`src/rtl/encoder_4_to_2_rr.sv`:
```
// Sequential 4-to-2 request encoder: captures request pulses into a pending set and
// presents them one at a time as 2-bit codes over valid/ready, round-robin order.
module encoder_4_to_2_rr (
   input  logic       clk,
   input  logic       rst,
   input  logic       E,
   input  logic [3:0] D,
   input  logic       R,
   output logic [1:0] A,
   output logic       V,
   output logic [3:0] P,
   output logic       OVF
);

   logic [1:0] ptr;
   logic [1:0] g;
   logic       found;
   logic       load;
   logic [3:0] set;
   logic [3:0] clr;
   logic [3:0] p_nxt;
   logic       ovf_hit;

   assign set  = D & {4{E}};
   assign load = ~V | R;

   // Round-robin search starting at ptr; the first pending bit wins.
   always_comb begin
      logic [1:0] idx;
      g     = ptr;
      found = 1'b0;
      idx   = ptr;
      for (int k = 0; k < 4; k++) begin
         idx = ptr + 2'(k);
         if (!found && P[idx]) begin
            g     = idx;
            found = 1'b1;
         end
      end
   end

   always_comb begin
      clr = 4'b0000;
      if (load && found) clr[g] = 1'b1;
   end

   // Set wins over clear, so a re-request on the grant edge stays pending.
   assign p_nxt   = (P & ~clr) | set;
   assign ovf_hit = |(set & P & ~clr);

   always_ff @(posedge clk or posedge rst) begin
      if (rst) begin
         A   <= 2'b00;
         V   <= 1'b0;
         P   <= 4'b0000;
         OVF <= 1'b0;
         ptr <= 2'b00;
      end else begin
         P <= p_nxt;
         if (ovf_hit) OVF <= 1'b1;
         if (load) begin
            if (found) begin
               A   <= g;
               V   <= 1'b1;
               ptr <= g + 2'd1;
            end else begin
               V <= 1'b0;
            end
         end
      end
   end

endmodule
```
`config.mk`:
```
export PLATFORM = ihp-sg13g2
export DESIGN_NAME = encoder_4_to_2_rr
export DESIGN_NICKNAME = d
export VERILOG_FILES = /design/src/rtl/encoder_4_to_2_rr.sv
export SDC_FILE = /design/constraint.sdc
export NUM_CORES = 1
export LEC_CHECK = 0
export BUFFER_PORTS_ARGS = -buffer_cell sg13g2_buf_4
export CORE_AREA = 25 25 88 91
export DETAILED_ROUTE_END_ITERATION = 8
export DIE_AREA = 0 0 113 116
export GPL_TIMING_DRIVEN = 0
export PLACE_DENSITY_LB_ADDON = 0.05
export REMOVE_ABC_BUFFERS = 1
export SLEW_MARGIN = 15
export SYNTH_ARGS = -nofsm -noshare
export SYNTH_HDL_FRONTEND = slang
export SYNTH_SLANG_ARGS = --single-unit
```
`constraint.sdc`:
```
create_clock -name clk -period 1.04 [get_ports clk]
set_input_delay 0.052 -clock clk [delete_from_list [all_inputs] [get_ports clk]]
set_output_delay 0.052 -clock clk [all_outputs]
set_load 0.02 [all_outputs]
```
==> implementation parameters, run 1 <==
Parameter                              Value

Clock tree
  CTS clock-pin slew for the worst setup and hold paths    0.07 ns
  TritonCTS clock tree    built
  Clock latency reported for the late side of the worst-skew pair    0.16 ns
  Master cell of the clock root buffer    sg13g2_buf_2
  Cts bufs inserted    3
  Buffers from clock root to sink, at most    2
  Sinks on Clock Net    10
  H-Tree Depth    1

STA
  Slew Limit Fails    0
  RSZ-0062 raised after global routing    true
  Transition time at the pin with the least slew margin    0.2542 ns
  Top achievable clock speed    913.9 MHz
  Max-slew headroom at the worst pin    89.86%
  Final period demand of the worst path    1.094 ns
  Clock Skew    0.009627 ns
  Pins over their fanout limit    0
  Setup violators final    6
  Final critical-path setup slack    -0.05427 ns
  Count of endpoints failing hold in the final timing report    0
  Post-route clock period utilization    105.2%

Setup path
  Critical path data arrival time    1.14 ns
  CP startpoint kind    flip-flop
  Worst-path fanout max    8
  Cell count of the worst reg-to-reg path    7
  Critical register-to-register path startpoint    P[0]$_DFF_PP0_
  Worst setup path class    flip-flop to flip-flop
  Destination of the worst register-to-register timing path    OVF$_DFFE_PP0P_
  Element type at the critical path end    flip-flop
  Required time at the endpoint of the critical path    1.09 ns
  Beginning of the critical path    P[0]$_DFF_PP0_
  Flop-to-flop setup slack    -0.05 ns

Floorplanning
  Placement Rows    17
  Area of the core region    0.004010 sq mm
  Width of the chip    113 microns
  Taps Inserted    0
  Die height    116 microns
  Top-level I/O count    16
  Effective utilization at floorplan    26.06%
  DIE AREA    0.01311 sq mm

Global route
  Maximum number of pins on one net before global-route repair    9
  Via count of the first global-routing pass    614
  Initial antenna violation count    0
  Wire length of the first global-routing pass    3960 microns
  Total Routing Usage GR    2.818%
  Gr ovfl total    0

Drt
  DR WL/cell    24.17 microns
  Antenna Violating Nets Remaining    0
  Metal3 WL    1070 microns
  Detailed-routing wirelength on Metal2    1360 microns
  Count of routing violations after the opening detailed-route iteration    54
  Via/cell ratio    5.577
  Metal4 routed WL    83 microns
  DRC viols    0
  Number of vias after detailed routing    580
  Routed Wire Length    2514 microns
  Number of detailed-route iterations in the first pass    4

Synth
  Area leader, netlist    sg13g2_dfrbpq_1
  Number of warnings printed during yosys synthesis    1
  Dominant cells by area after synthesis    sg13g2_dfrbpq_1 (47%), sg13g2_a21oi_1 (5.2%), sg13g2_nand3_1 (5.2%)
  Post-synthesis cell area    0.001045 sq mm
  Synthesis-stage register bit count    10
  Top-area cell type share of the netlist area    46.88%
  Count of distinct cell types in the synthesized netlist    22
  Post-synthesis sequential area ratio    46.88%
  Synthesized area divided by synthesized cell count    15.15 sq um
  Post-Synthesis Cells    69

Place
  Final weighted congestion of routability-driven global placement    0.4866
  Instance area at placement    0.001285 sq mm
  Total half-perimeter wirelength after legalization and detailed placement    1831 microns
  IO Port Bufs    15
  Placement-stage worst setup slack    -0.3638 ns

Layout
  Share of layout cells above drive strength 1    35.58%
  Net count, final    114
  Fin area    0.001484 sq mm
  Antenna Cells    0
  Area Growth Syn to Fin    42.01%

Outcome
  Run status    finished, violations left
  Violated checks    negative setup slack

Flow run
  Max-cap check violation count    0

Worst hold path
  Worst hold path endpoint    P[2]$_DFF_PP0_
  Type of the most critical hold path    primary input to flip-flop
  Count of cells along the worst hold path    3
  Min-Delay Startpoint    D[2]

Pwr
  Total power after layout    1.869 mW
  Worst vdd ir    6.807 mV
  Pwr dens    1259 mW/mm^2
  P_leak    164.1 nW
==> critical path, stage by stage (launching register included) <==
cell	delay [ns]
sg13g2_dfrbpq_2	0.21
sg13g2_buf_8	0.08
sg13g2_nor2b_1	0.07
sg13g2_o21ai_1	0.12
sg13g2_and4_2	0.23
sg13g2_a21oi_2	0.07
sg13g2_o21ai_1	0.11
sg13g2_nand3b_1	0.10
==> worst max path at each step <==
stage                            to  depth (start not counted)
floorplan           OVF$_DFFE_PP0P_                          6
global placement    OVF$_DFFE_PP0P_                          6
detailed placement  OVF$_DFFE_PP0P_                          8
CTS                 OVF$_DFFE_PP0P_                          8
global route        OVF$_DFFE_PP0P_                          7
finish              OVF$_DFFE_PP0P_                          7
==> state kept, by name, summed over array words and instances (netlist names) <==
name and flops:
OVF 1, P 4, ptr 2, V 1, A 2
==> cells in the final DEF (no fill, tap or decap), types with 3 or more instances in the layout <==
cell type / count
sg13g2_inv_1: 7
sg13g2_a21oi_1: 3
sg13g2_a22oi_1: 4
sg13g2_buf_1: 10
sg13g2_a21oi_2: 3
sg13g2_nand3_1: 6
sg13g2_nand2_1: 4
sg13g2_nand2b_1: 4
sg13g2_dfrbpq_2: 5
sg13g2_nor2_1: 6
sg13g2_buf_4: 15
sg13g2_o21ai_1: 4
sg13g2_buf_2: 8
sg13g2_dfrbpq_1: 5
==> layer usage <==
layer | track usage [%] | vias up | part of all wire (%)
Metal1 | - | 320 | -
Metal2 | 6.997 | 249 | 54
Metal3 | 4.507 | 11 | 43
Metal4 | 0 | 0 | 3.3
Metal5 | 0 | - | 0
==> timing repair <==
action	4_1_cts	5_1_grt
setup endpoints to repair	8	7
setup buffers	10	4
pin swaps	11	7
hold buffers	0	0
resized for setup	14	6
cloned	0	0
endpoints found under the hold margin	0	0
==> per-stage QoR <==
stage                      TNS, ns  cells  util, %  hold slack, ns
final                      -0.1612    104    37.01         0.08621
after global routing       -0.8602    104    37.01         0.07769
after CTS                  -0.1660    100    35.84         0.07508
after detailed placement    -1.590     87    32.04          0.2481
after global placement     -0.7666     84    31.49          0.2482
after floorplan           -0.06144     69        -          0.1768
==> Yosys cell counts <==
cell type	number
sg13g2_and2_1	2
sg13g2_nor2_1	6
sg13g2_nor2_2	1
sg13g2_mux2_1	1
sg13g2_or3_1	1
sg13g2_dfrbpq_1	10
sg13g2_nand2_1	4
sg13g2_xnor2_1	1
sg13g2_o21ai_1	4
sg13g2_and3_1	1
sg13g2_a21o_1	2
sg13g2_inv_1	7
sg13g2_nor4_2	1
sg13g2_nand4_1	2
sg13g2_or2_1	2
sg13g2_nand2b_1	4
sg13g2_and4_1	1
sg13g2_nand3b_1	1
sg13g2_a21oi_1	6
sg13g2_a22oi_1	4
sg13g2_nand3_1	6
sg13g2_nor2b_1	2
==> cell families (layout without fill, tap and decap cells) <==
logic type	count (synthesis)	after routing	share of synthesized area, %
AND/OR/NAND/NOR	34	34	31.08
AO/OA/AOI/OAI	16	16	15.27
flip-flops	10	10	46.88
buffers and inverters	7	42	3.646
XOR/XNOR	1	1	1.389
multiplexers	1	1	1.736
==> cell type report <==
type                       instances  area (sq um)
clock buffer                       3         27.22
inverter                           7         38.10
multi-input combinational         52         537.1
sequential                        10         499.0
timing repair buffer              32         382.8
fill                             280          2526
==> report_power, final <==
part	internal, mW	switching, mW
clock network	0.0575	0.0802
logic	0.463	0.441
registers	0.714	0.113
Power figures use the tool's default switching activity.
==> run 2: changes to the inputs <==
--- a/config.mk
+++ b/config.mk
@@ -5,12 +5,13 @@
 export SDC_FILE = /design/constraint.sdc
 export NUM_CORES = 1
 export LEC_CHECK = 0
-export BUFFER_PORTS_ARGS = -buffer_cell sg13g2_buf_4
+export BUFFER_PORTS_ARGS = -buffer_cell sg13g2_buf_1
 export CORE_AREA = 25 25 88 91
 export DETAILED_ROUTE_END_ITERATION = 8
 export DIE_AREA = 0 0 113 116
 export GPL_TIMING_DRIVEN = 0
 export PLACE_DENSITY_LB_ADDON = 0.05
+export RECOVER_POWER = 100
 export REMOVE_ABC_BUFFERS = 1
 export SLEW_MARGIN = 15
 export SYNTH_ARGS = -nofsm -noshare
==> implementation parameters, run 2 (synthesized netlist as in run 1, its figures left out) <==
Parameter                              Value

Drt
  Metal3 WL    1090 microns (+1.9%)
  Routed Wire Length    2617 microns (+4.1%)
  DRC viols    0 (unchanged)
  Count of routing violations after the opening detailed-route iteration    45 (-17%)
  DR WL/cell    23.58 microns (-2.5%)
  Via/cell ratio    5.423 (-2.8%)
  Number of vias after detailed routing    602 (+3.8%)
  Antenna Violating Nets Remaining    0 (unchanged)
  Metal4 routed WL    29 microns (-65%)
  Number of detailed-route iterations in the first pass    4 (unchanged)
  Detailed-routing wirelength on Metal2    1497 microns (+10%)

Setup path
  Worst-path fanout max    8 (unchanged)
  Worst setup path class    flip-flop to flip-flop
  Biggest cell delay along the critical path    0.21 ns (-0.02 ns)
  Cell with the largest stage delay on the worst path    sg13g2_dfrbpq_2
  Element type at the critical path end    flip-flop
  Worst path bufs/invs    2 (+1)
  Critical register-to-register path startpoint    P[0]$_DFF_PP0_
  Flop-to-flop setup slack    -0.1 ns (-0.05 ns)
  Logic depth of the worst path, buffers included    8 (+1)
  Cell count of the worst reg-to-reg path    8 (+1)
  Top Family by Delay on Critical Path    simple AND/OR/NAND/NOR gates
  CP startpoint kind    flip-flop
  Cell repeated most along the worst path    sg13g2_nand3_1
  Required time at the endpoint of the critical path    1.09 ns (about the same)
  Destination of the worst register-to-register timing path    OVF$_DFFE_PP0P_
  Critical Path, Cell by Cell    buf_8 > or2_1 > a22oi_1 > nand3_1 > buf_4 > or3_1 > nand3_1 > nand3b_1
  Critical path data arrival time    1.19 ns (+0.05 ns)

Clock tree
  Cts bufs inserted    3 (unchanged)
  CTS clock-pin slew for the worst setup and hold paths    0.07 ns (about the same)
  Master cell of the clock root buffer    sg13g2_buf_2
  Buffers from clock root to sink, at most    2 (unchanged)
  TritonCTS clock tree    built
  Sinks on Clock Net    10 (unchanged)
  Clock latency reported for the late side of the worst-skew pair    0.16 ns (about the same)
  Count of hold-fix buffers inserted at cts    0 (unchanged)
  H-Tree Depth    1 (unchanged)

Global route
  Wire length of the first global-routing pass    3801 microns (-4.0%)
  Maximum number of pins on one net before global-route repair    9 (unchanged)
  Initial antenna violation count    0 (unchanged)
  GR Metal4 Demand/Resource    0% (unchanged)
  Gr ovfl total    0 (unchanged)
  Via count of the first global-routing pass    546 (-11%)
  Metal3 global-route usage    4.339% (-0.17 points)
  Total Routing Usage GR    2.740% (-0.078 points)
  Metal2 GRT Util    6.857% (-0.14 points)
  Most utilized layer in the global route result    Metal2

STA
  Top achievable clock speed    877.2 MHz (-4.0%)
  Count of endpoints failing hold in the final timing report    0 (unchanged)
  Clock Skew    0.009589 ns (-0.00003775 ns)
  Post-route clock period utilization    109.6% (+4.4 points)
  Final critical-path setup slack    -0.1000 ns (-0.04573 ns)
  RSZ-0062 raised after global routing    true
  Final period demand of the worst path    1.140 ns (+0.04573 ns)
  Pins over their fanout limit    0 (unchanged)
  Max-slew headroom at the worst pin    90.34% (+0.48 points)
  Transition time at the pin with the least slew margin    0.2422 ns (-0.01202 ns)
  Slew Limit Fails    0 (unchanged)
  Setup violators final    7 (+1)

Layout
  Largest register FFs    4 (unchanged)
  Area Growth Syn to Fin    37.50%
  Net count, final    121 (+6.1%)
  Fin area    0.001437 sq mm (-3.2%)
  Antenna Cells    0 (unchanged)
  Share of layout cells above drive strength 1    18.02% (-18 points)
  Largest registers    P (4), A (2), ptr (2)
  Register name with the most flops    P
  Commonest cells after routing, fill and taps aside    sg13g2_buf_1 (32), sg13g2_inv_1 (7)
  Leading cell type in the layout, fill and taps excluded    sg13g2_buf_1
  Count of placed standard cells in the final layout, fillers left out    111 (+6.7%)

Flow run
  Max-cap check violation count    0 (unchanged)

Floorplanning
  Die height    116 microns (unchanged)
  Placement Rows    17 (unchanged)
  Width of the chip    113 microns (unchanged)
  Top-level I/O count    16 (unchanged)
  Area of the core region    0.004010 sq mm (unchanged)
  DIE AREA    0.01311 sq mm (unchanged)
  Taps Inserted    0 (unchanged)
  Effective utilization at floorplan    26.06% (unchanged)

Place
  Final weighted congestion of routability-driven global placement    0.4875 (+0.18%)
  IO Port Bufs    15 (unchanged)
  Inst Count DP    87 (unchanged)
  Instance area at placement    0.001176 sq mm (-8.5%)
  Total half-perimeter wirelength after legalization and detailed placement    1854 microns (+1.2%)

Outcome
  Run status    finished, violations left
  Violated checks    negative setup slack

Pwr
  P_leak    162.4 nW (-1.0%)
  Total power after layout    1.935 mW (+3.5%)
  Worst vdd ir    7.949 mV (+17%)
  Pwr dens    1346 mW/mm^2 (+6.9%)

Worst hold path
  Worst hold path endpoint    P[1]$_DFF_PP0_
  Min-Delay Startpoint    D[1]
  Count of cells along the worst hold path    3 (unchanged)
  Type of the most critical hold path    primary input to flip-flop
[run 2: cell count changes in the layout (fill, tap and decap cells not counted), sizes merged]
cell,delta
buf,+7
[run 2: per-stage QoR]
stage                     setup slack, ns  setup TNS [ns]  hold WS, ns  util [%]
final                             -0.1000         -0.3553      0.08948     35.84
after global routing              -0.1623         -0.8084      0.07390     35.84
after CTS                        -0.07661         -0.1601      0.07661     33.39
after detailed placement          -0.3716          -1.638       0.2567     29.32
after global placement            -0.2466         -0.7447       0.2530     28.78
after floorplan                  -0.06144        -0.06144       0.1768         -
[run 2: metal layers]
layer / share of wire, % / vias to the layer above
Metal1: - / 333
Metal3: 42 / 9
Metal2: 57 / 260
Metal4: 1.1 / 0
Metal5: 0 / -
[run 2: final cells by class]
cell class / count / area (sq um)
clock buffers: 3 / 27.22
fillers: 289 / 2573
inverters: 7 / 38.10
multi-input cells: 52 / 529.8
flip-flops and latches: 10 / 497.1
repair buffers: 39 / 344.7
[run 2: worst max-delay path by stage]
stage	start	endpoint	slack, ns
CTS	P[0]$_DFF_PP0_	OVF$_DFFE_PP0P_	-0.08
global placement	P[0]$_DFF_PP0_	OVF$_DFFE_PP0P_	-0.25
finish	P[0]$_DFF_PP0_	OVF$_DFFE_PP0P_	-0.1
detailed placement	P[0]$_DFF_PP0_	OVF$_DFFE_PP0P_	-0.37
global route	P[0]$_DFF_PP0_	OVF$_DFFE_PP0P_	-0.16
floorplan	P[0]$_DFF_PP0_	OVF$_DFFE_PP0P_	-0.06
[run 2: what timing repair did]
action	in CTS	in global routing
pin swaps	8	10
setup buffers	10	12
hold endpoints to repair	0	0
setup endpoints to repair	8	6
resized for setup	14	4
[run 2: worst reg2reg max path, stage by stage (launching register included)]
cell and delay [ns]:
sg13g2_dfrbpq_2 0.21, sg13g2_buf_8 0.08, sg13g2_or2_1 0.10, sg13g2_a22oi_1 0.11
sg13g2_nand3_1 0.13, sg13g2_buf_4 0.11, sg13g2_or3_1 0.15, sg13g2_nand3_1 0.05
sg13g2_nand3b_1 0.09
[run 2: power by group]
part	total, mW	internal (mW)	switching [mW]
combinational	0.989	0.508	0.482
clock	0.140	0.0576	0.0827
sequential	0.805	0.710	0.0949
==> run 3: changes to the inputs <==
--- a/config.mk
+++ b/config.mk
@@ -10,7 +10,7 @@
 export DETAILED_ROUTE_END_ITERATION = 8
 export DIE_AREA = 0 0 113 116
 export GPL_TIMING_DRIVEN = 0
-export PLACE_DENSITY_LB_ADDON = 0.05
+export PLACE_DENSITY = 0.57
 export RECOVER_POWER = 100
 export REMOVE_ABC_BUFFERS = 1
 export SLEW_MARGIN = 15
==> implementation parameters, run 3 (synthesized netlist as in run 1, its figures left out) <==
Parameter                              Value

Outcome
  Run status    finished, violations left
  Violated checks    negative setup slack

Flow run
  Max-cap check violation count    0 (unchanged)

Layout
  Share of layout cells above drive strength 1    18.58% (+0.57 points)
  Register name with the most flops    P
  Leading cell type in the layout, fill and taps excluded    sg13g2_buf_1
  Commonest cells after routing, fill and taps aside    sg13g2_buf_1 (37), sg13g2_inv_1 (7), sg13g2_nor2_1 (6), sg13g2_nand3_1 (6)
  Area Growth Syn to Fin    37.15%
  Antenna Cells    0 (unchanged)
  Count of placed standard cells in the final layout, fillers left out    113 (+1.8%)
  Largest register FFs    4 (unchanged)
  Filler Cell Count    275 (-4.8%)
  Largest registers    P (4), A (2), ptr (2)
  Net count, final    123 (+1.7%)
  Final core occ    35.75% (-0.090 points)
  Fin area    0.001433 sq mm (-0.25%)

Global route
  Total Routing Usage GR    2.614% (-0.13 points)
  Wire length of the first global-routing pass    3679 microns (-3.2%)
  Initial antenna violation count    0 (unchanged)
  Via count of the first global-routing pass    593 (+8.6%)
  Maximum number of pins on one net before global-route repair    9 (unchanged)
  Gr ovfl total    0 (unchanged)

STA
  Final critical-path setup slack    -0.004243 ns (+0.09575 ns)
  Sum of negative setup slack    -0.004243 ns (+0.3510 ns)
  Setup violators final    1 (-6)
  Transition time at the pin with the least slew margin    0.2558 ns (+0.01366 ns)
  Slew Limit Fails    0 (unchanged)
  Count of endpoints failing hold in the final timing report    0 (unchanged)
  Pins over their fanout limit    0 (unchanged)
  Post-route clock period utilization    100.4% (-9.2 points)
  Top achievable clock speed    957.6 MHz (+9.2%)
  Clock Skew    0.005985 ns (-0.003604 ns)
  Final period demand of the worst path    1.044 ns (-0.09575 ns)
  RSZ-0062 raised after global routing    true
  Max-slew headroom at the worst pin    89.80% (-0.54 points)

Setup path
  Cell count of the worst reg-to-reg path    7 (-1)
  Beginning of the critical path    ptr[0]$_DFFE_PP0P_
  Destination of the worst register-to-register timing path    OVF$_DFFE_PP0P_
  CP startpoint kind    flip-flop
  Worst setup path class    flip-flop to flip-flop
  Element type at the critical path end    flip-flop
  Critical register-to-register path startpoint    ptr[0]$_DFFE_PP0P_
  Worst-path fanout max    6 (-2)
  Flop-to-flop setup slack    -0.004 ns (+0.10 ns)
  Critical path data arrival time    1.10 ns (-0.09 ns)
  Required time at the endpoint of the critical path    1.09 ns (about the same)

Drt
  DR WL/cell    23.72 microns (+0.59%)
  Number of detailed-route iterations in the first pass    4 (unchanged)
  Number of vias after detailed routing    632 (+5.0%)
  DRC viols    0 (unchanged)
  Routed Wire Length    2680 microns (+2.4%)
  Antenna Violating Nets Remaining    0 (unchanged)
  Via/cell ratio    5.593 (+3.1%)
  Count of routing violations after the opening detailed-route iteration    50 (+11%)

Worst hold path
  Count of cells along the worst hold path    3 (unchanged)
  Min-Delay Startpoint    D[0]
  Worst hold path endpoint    P[0]$_DFF_PP0_
  Type of the most critical hold path    primary input to flip-flop

Floorplanning
  Placement Rows    17 (unchanged)
  Area of the core region    0.004010 sq mm (unchanged)
  Taps Inserted    0 (unchanged)
  DIE AREA    0.01311 sq mm (unchanged)
  Effective utilization at floorplan    26.06% (unchanged)
  Top-level I/O count    16 (unchanged)
  Die height    116 microns (unchanged)
  Width of the chip    113 microns (unchanged)

Place
  Total half-perimeter wirelength after legalization and detailed placement    1783 microns (-3.8%)
  Instance area at placement    0.001176 sq mm (unchanged)
  Inst Count DP    87 (unchanged)
  Final weighted congestion of routability-driven global placement    0.5026 (+3.1%)
  IO Port Bufs    15 (unchanged)

Pwr
  P_leak    165.4 nW (+1.8%)
  Worst vdd ir    7.109 mV (-11%)
  Clock network fraction of total power    7.5% (+0.2 points)
  Net Sw Frac    35.07% (+0.99 points)
  Switching component of the power    0.6791 mW (+3.0%)
  Internal portion of total power    1.257 mW (-1.4%)
  Combinational share of power    50.2% (-0.9 points)
  Pwr dens    1351 mW/mm^2 (+0.34%)
  Sequential share of power    42.3% (+0.7 points)
  Total power after layout    1.936 mW (about the same)

Clock tree
  TritonCTS clock tree    built
  Sinks on Clock Net    10 (unchanged)
  Cts bufs inserted    3 (unchanged)
  Clock latency reported for the late side of the worst-skew pair    0.17 ns (about the same)
  H-Tree Depth    1 (unchanged)
  Master cell of the clock root buffer    sg13g2_buf_2
  CTS clock-pin slew for the worst setup and hold paths    0.07 ns (about the same)
  Count of hold-fix buffers inserted at cts    0 (unchanged)
  Buffers from clock root to sink, at most    2 (unchanged)
## run 3: cell type report
| cell class | instances | area (sq um) | area share (%) |
|---|---|---|---|
| Inverter | 7 | 38.10 | 2.658 |
| Multi-Input combinational cell | 52 | 544.3 | 37.97 |
| Timing Repair Buffer | 41 | 324.8 | 22.66 |
| Clock buffer | 3 | 27.22 | 1.899 |
| Sequential cell | 10 | 499.0 | 34.81 |
## run 3: worst max-delay path by stage
stage	slack, ns	to	depth (start not counted)
finish	-0.004	OVF$_DFFE_PP0P_	7
global route	-0.08	OVF$_DFFE_PP0P_	6
CTS	-0.05	OVF$_DFFE_PP0P_	7
detailed placement	-0.32	OVF$_DFFE_PP0P_	8
global placement	-0.21	OVF$_DFFE_PP0P_	6
floorplan	-0.06	OVF$_DFFE_PP0P_	6
## run 3: timing repair
item,CTS,global route
setup buffers,9,17
endpoints found under the setup margin,8,8
endpoints found under the hold margin,0,0
pin swaps,8,9
resized for setup,14,7
## run 3: per-layer routing
metal,share of wire [%],track usage [%],up-vias,wire [microns]
Metal2,52,6.294,280,1392
Metal1,-,-,337,-
Metal4,2.9,0,0,77
Metal5,0,0,-,0
Metal3,45,4.339,15,1209
## run 3: through the flow
step           setup WS, ns  hold slack [ns]
6_report          -0.004243          0.08731
5_1_grt            -0.07534          0.08369
4_1_cts            -0.04844          0.08081
3_5_place_dp        -0.3238           0.2616
3_3_place_gp        -0.2138           0.2553
2_1_floorplan      -0.06144           0.1768
## run 3: power groups by stage
| stage | Sequential [mW] | Clock [mW] | Combinational (mW) |
|---|---|---|---|
| after global routing | 0.830 | 0.165 | 1.07 |
| after CTS | 0.816 | 0.148 | 0.850 |
| after detailed placement | 0.809 | 0 | 0.630 |
| after floorplan | 0.848 | 0 | 0.397 |
| after global placement | 0.823 | 0 | 0.598 |
| final | 0.819 | 0.145 | 0.973 |
## run 3: critical path: stages, from the launching register on
cell and delay (ns):
sg13g2_dfrbpq_1 0.21, sg13g2_nand2b_1 0.09, sg13g2_buf_1 0.08, sg13g2_a21oi_2 0.08, sg13g2_a21o_2 0.18, sg13g2_or3_1 0.15
sg13g2_nand3_1 0.05, sg13g2_nand3b_1 0.08
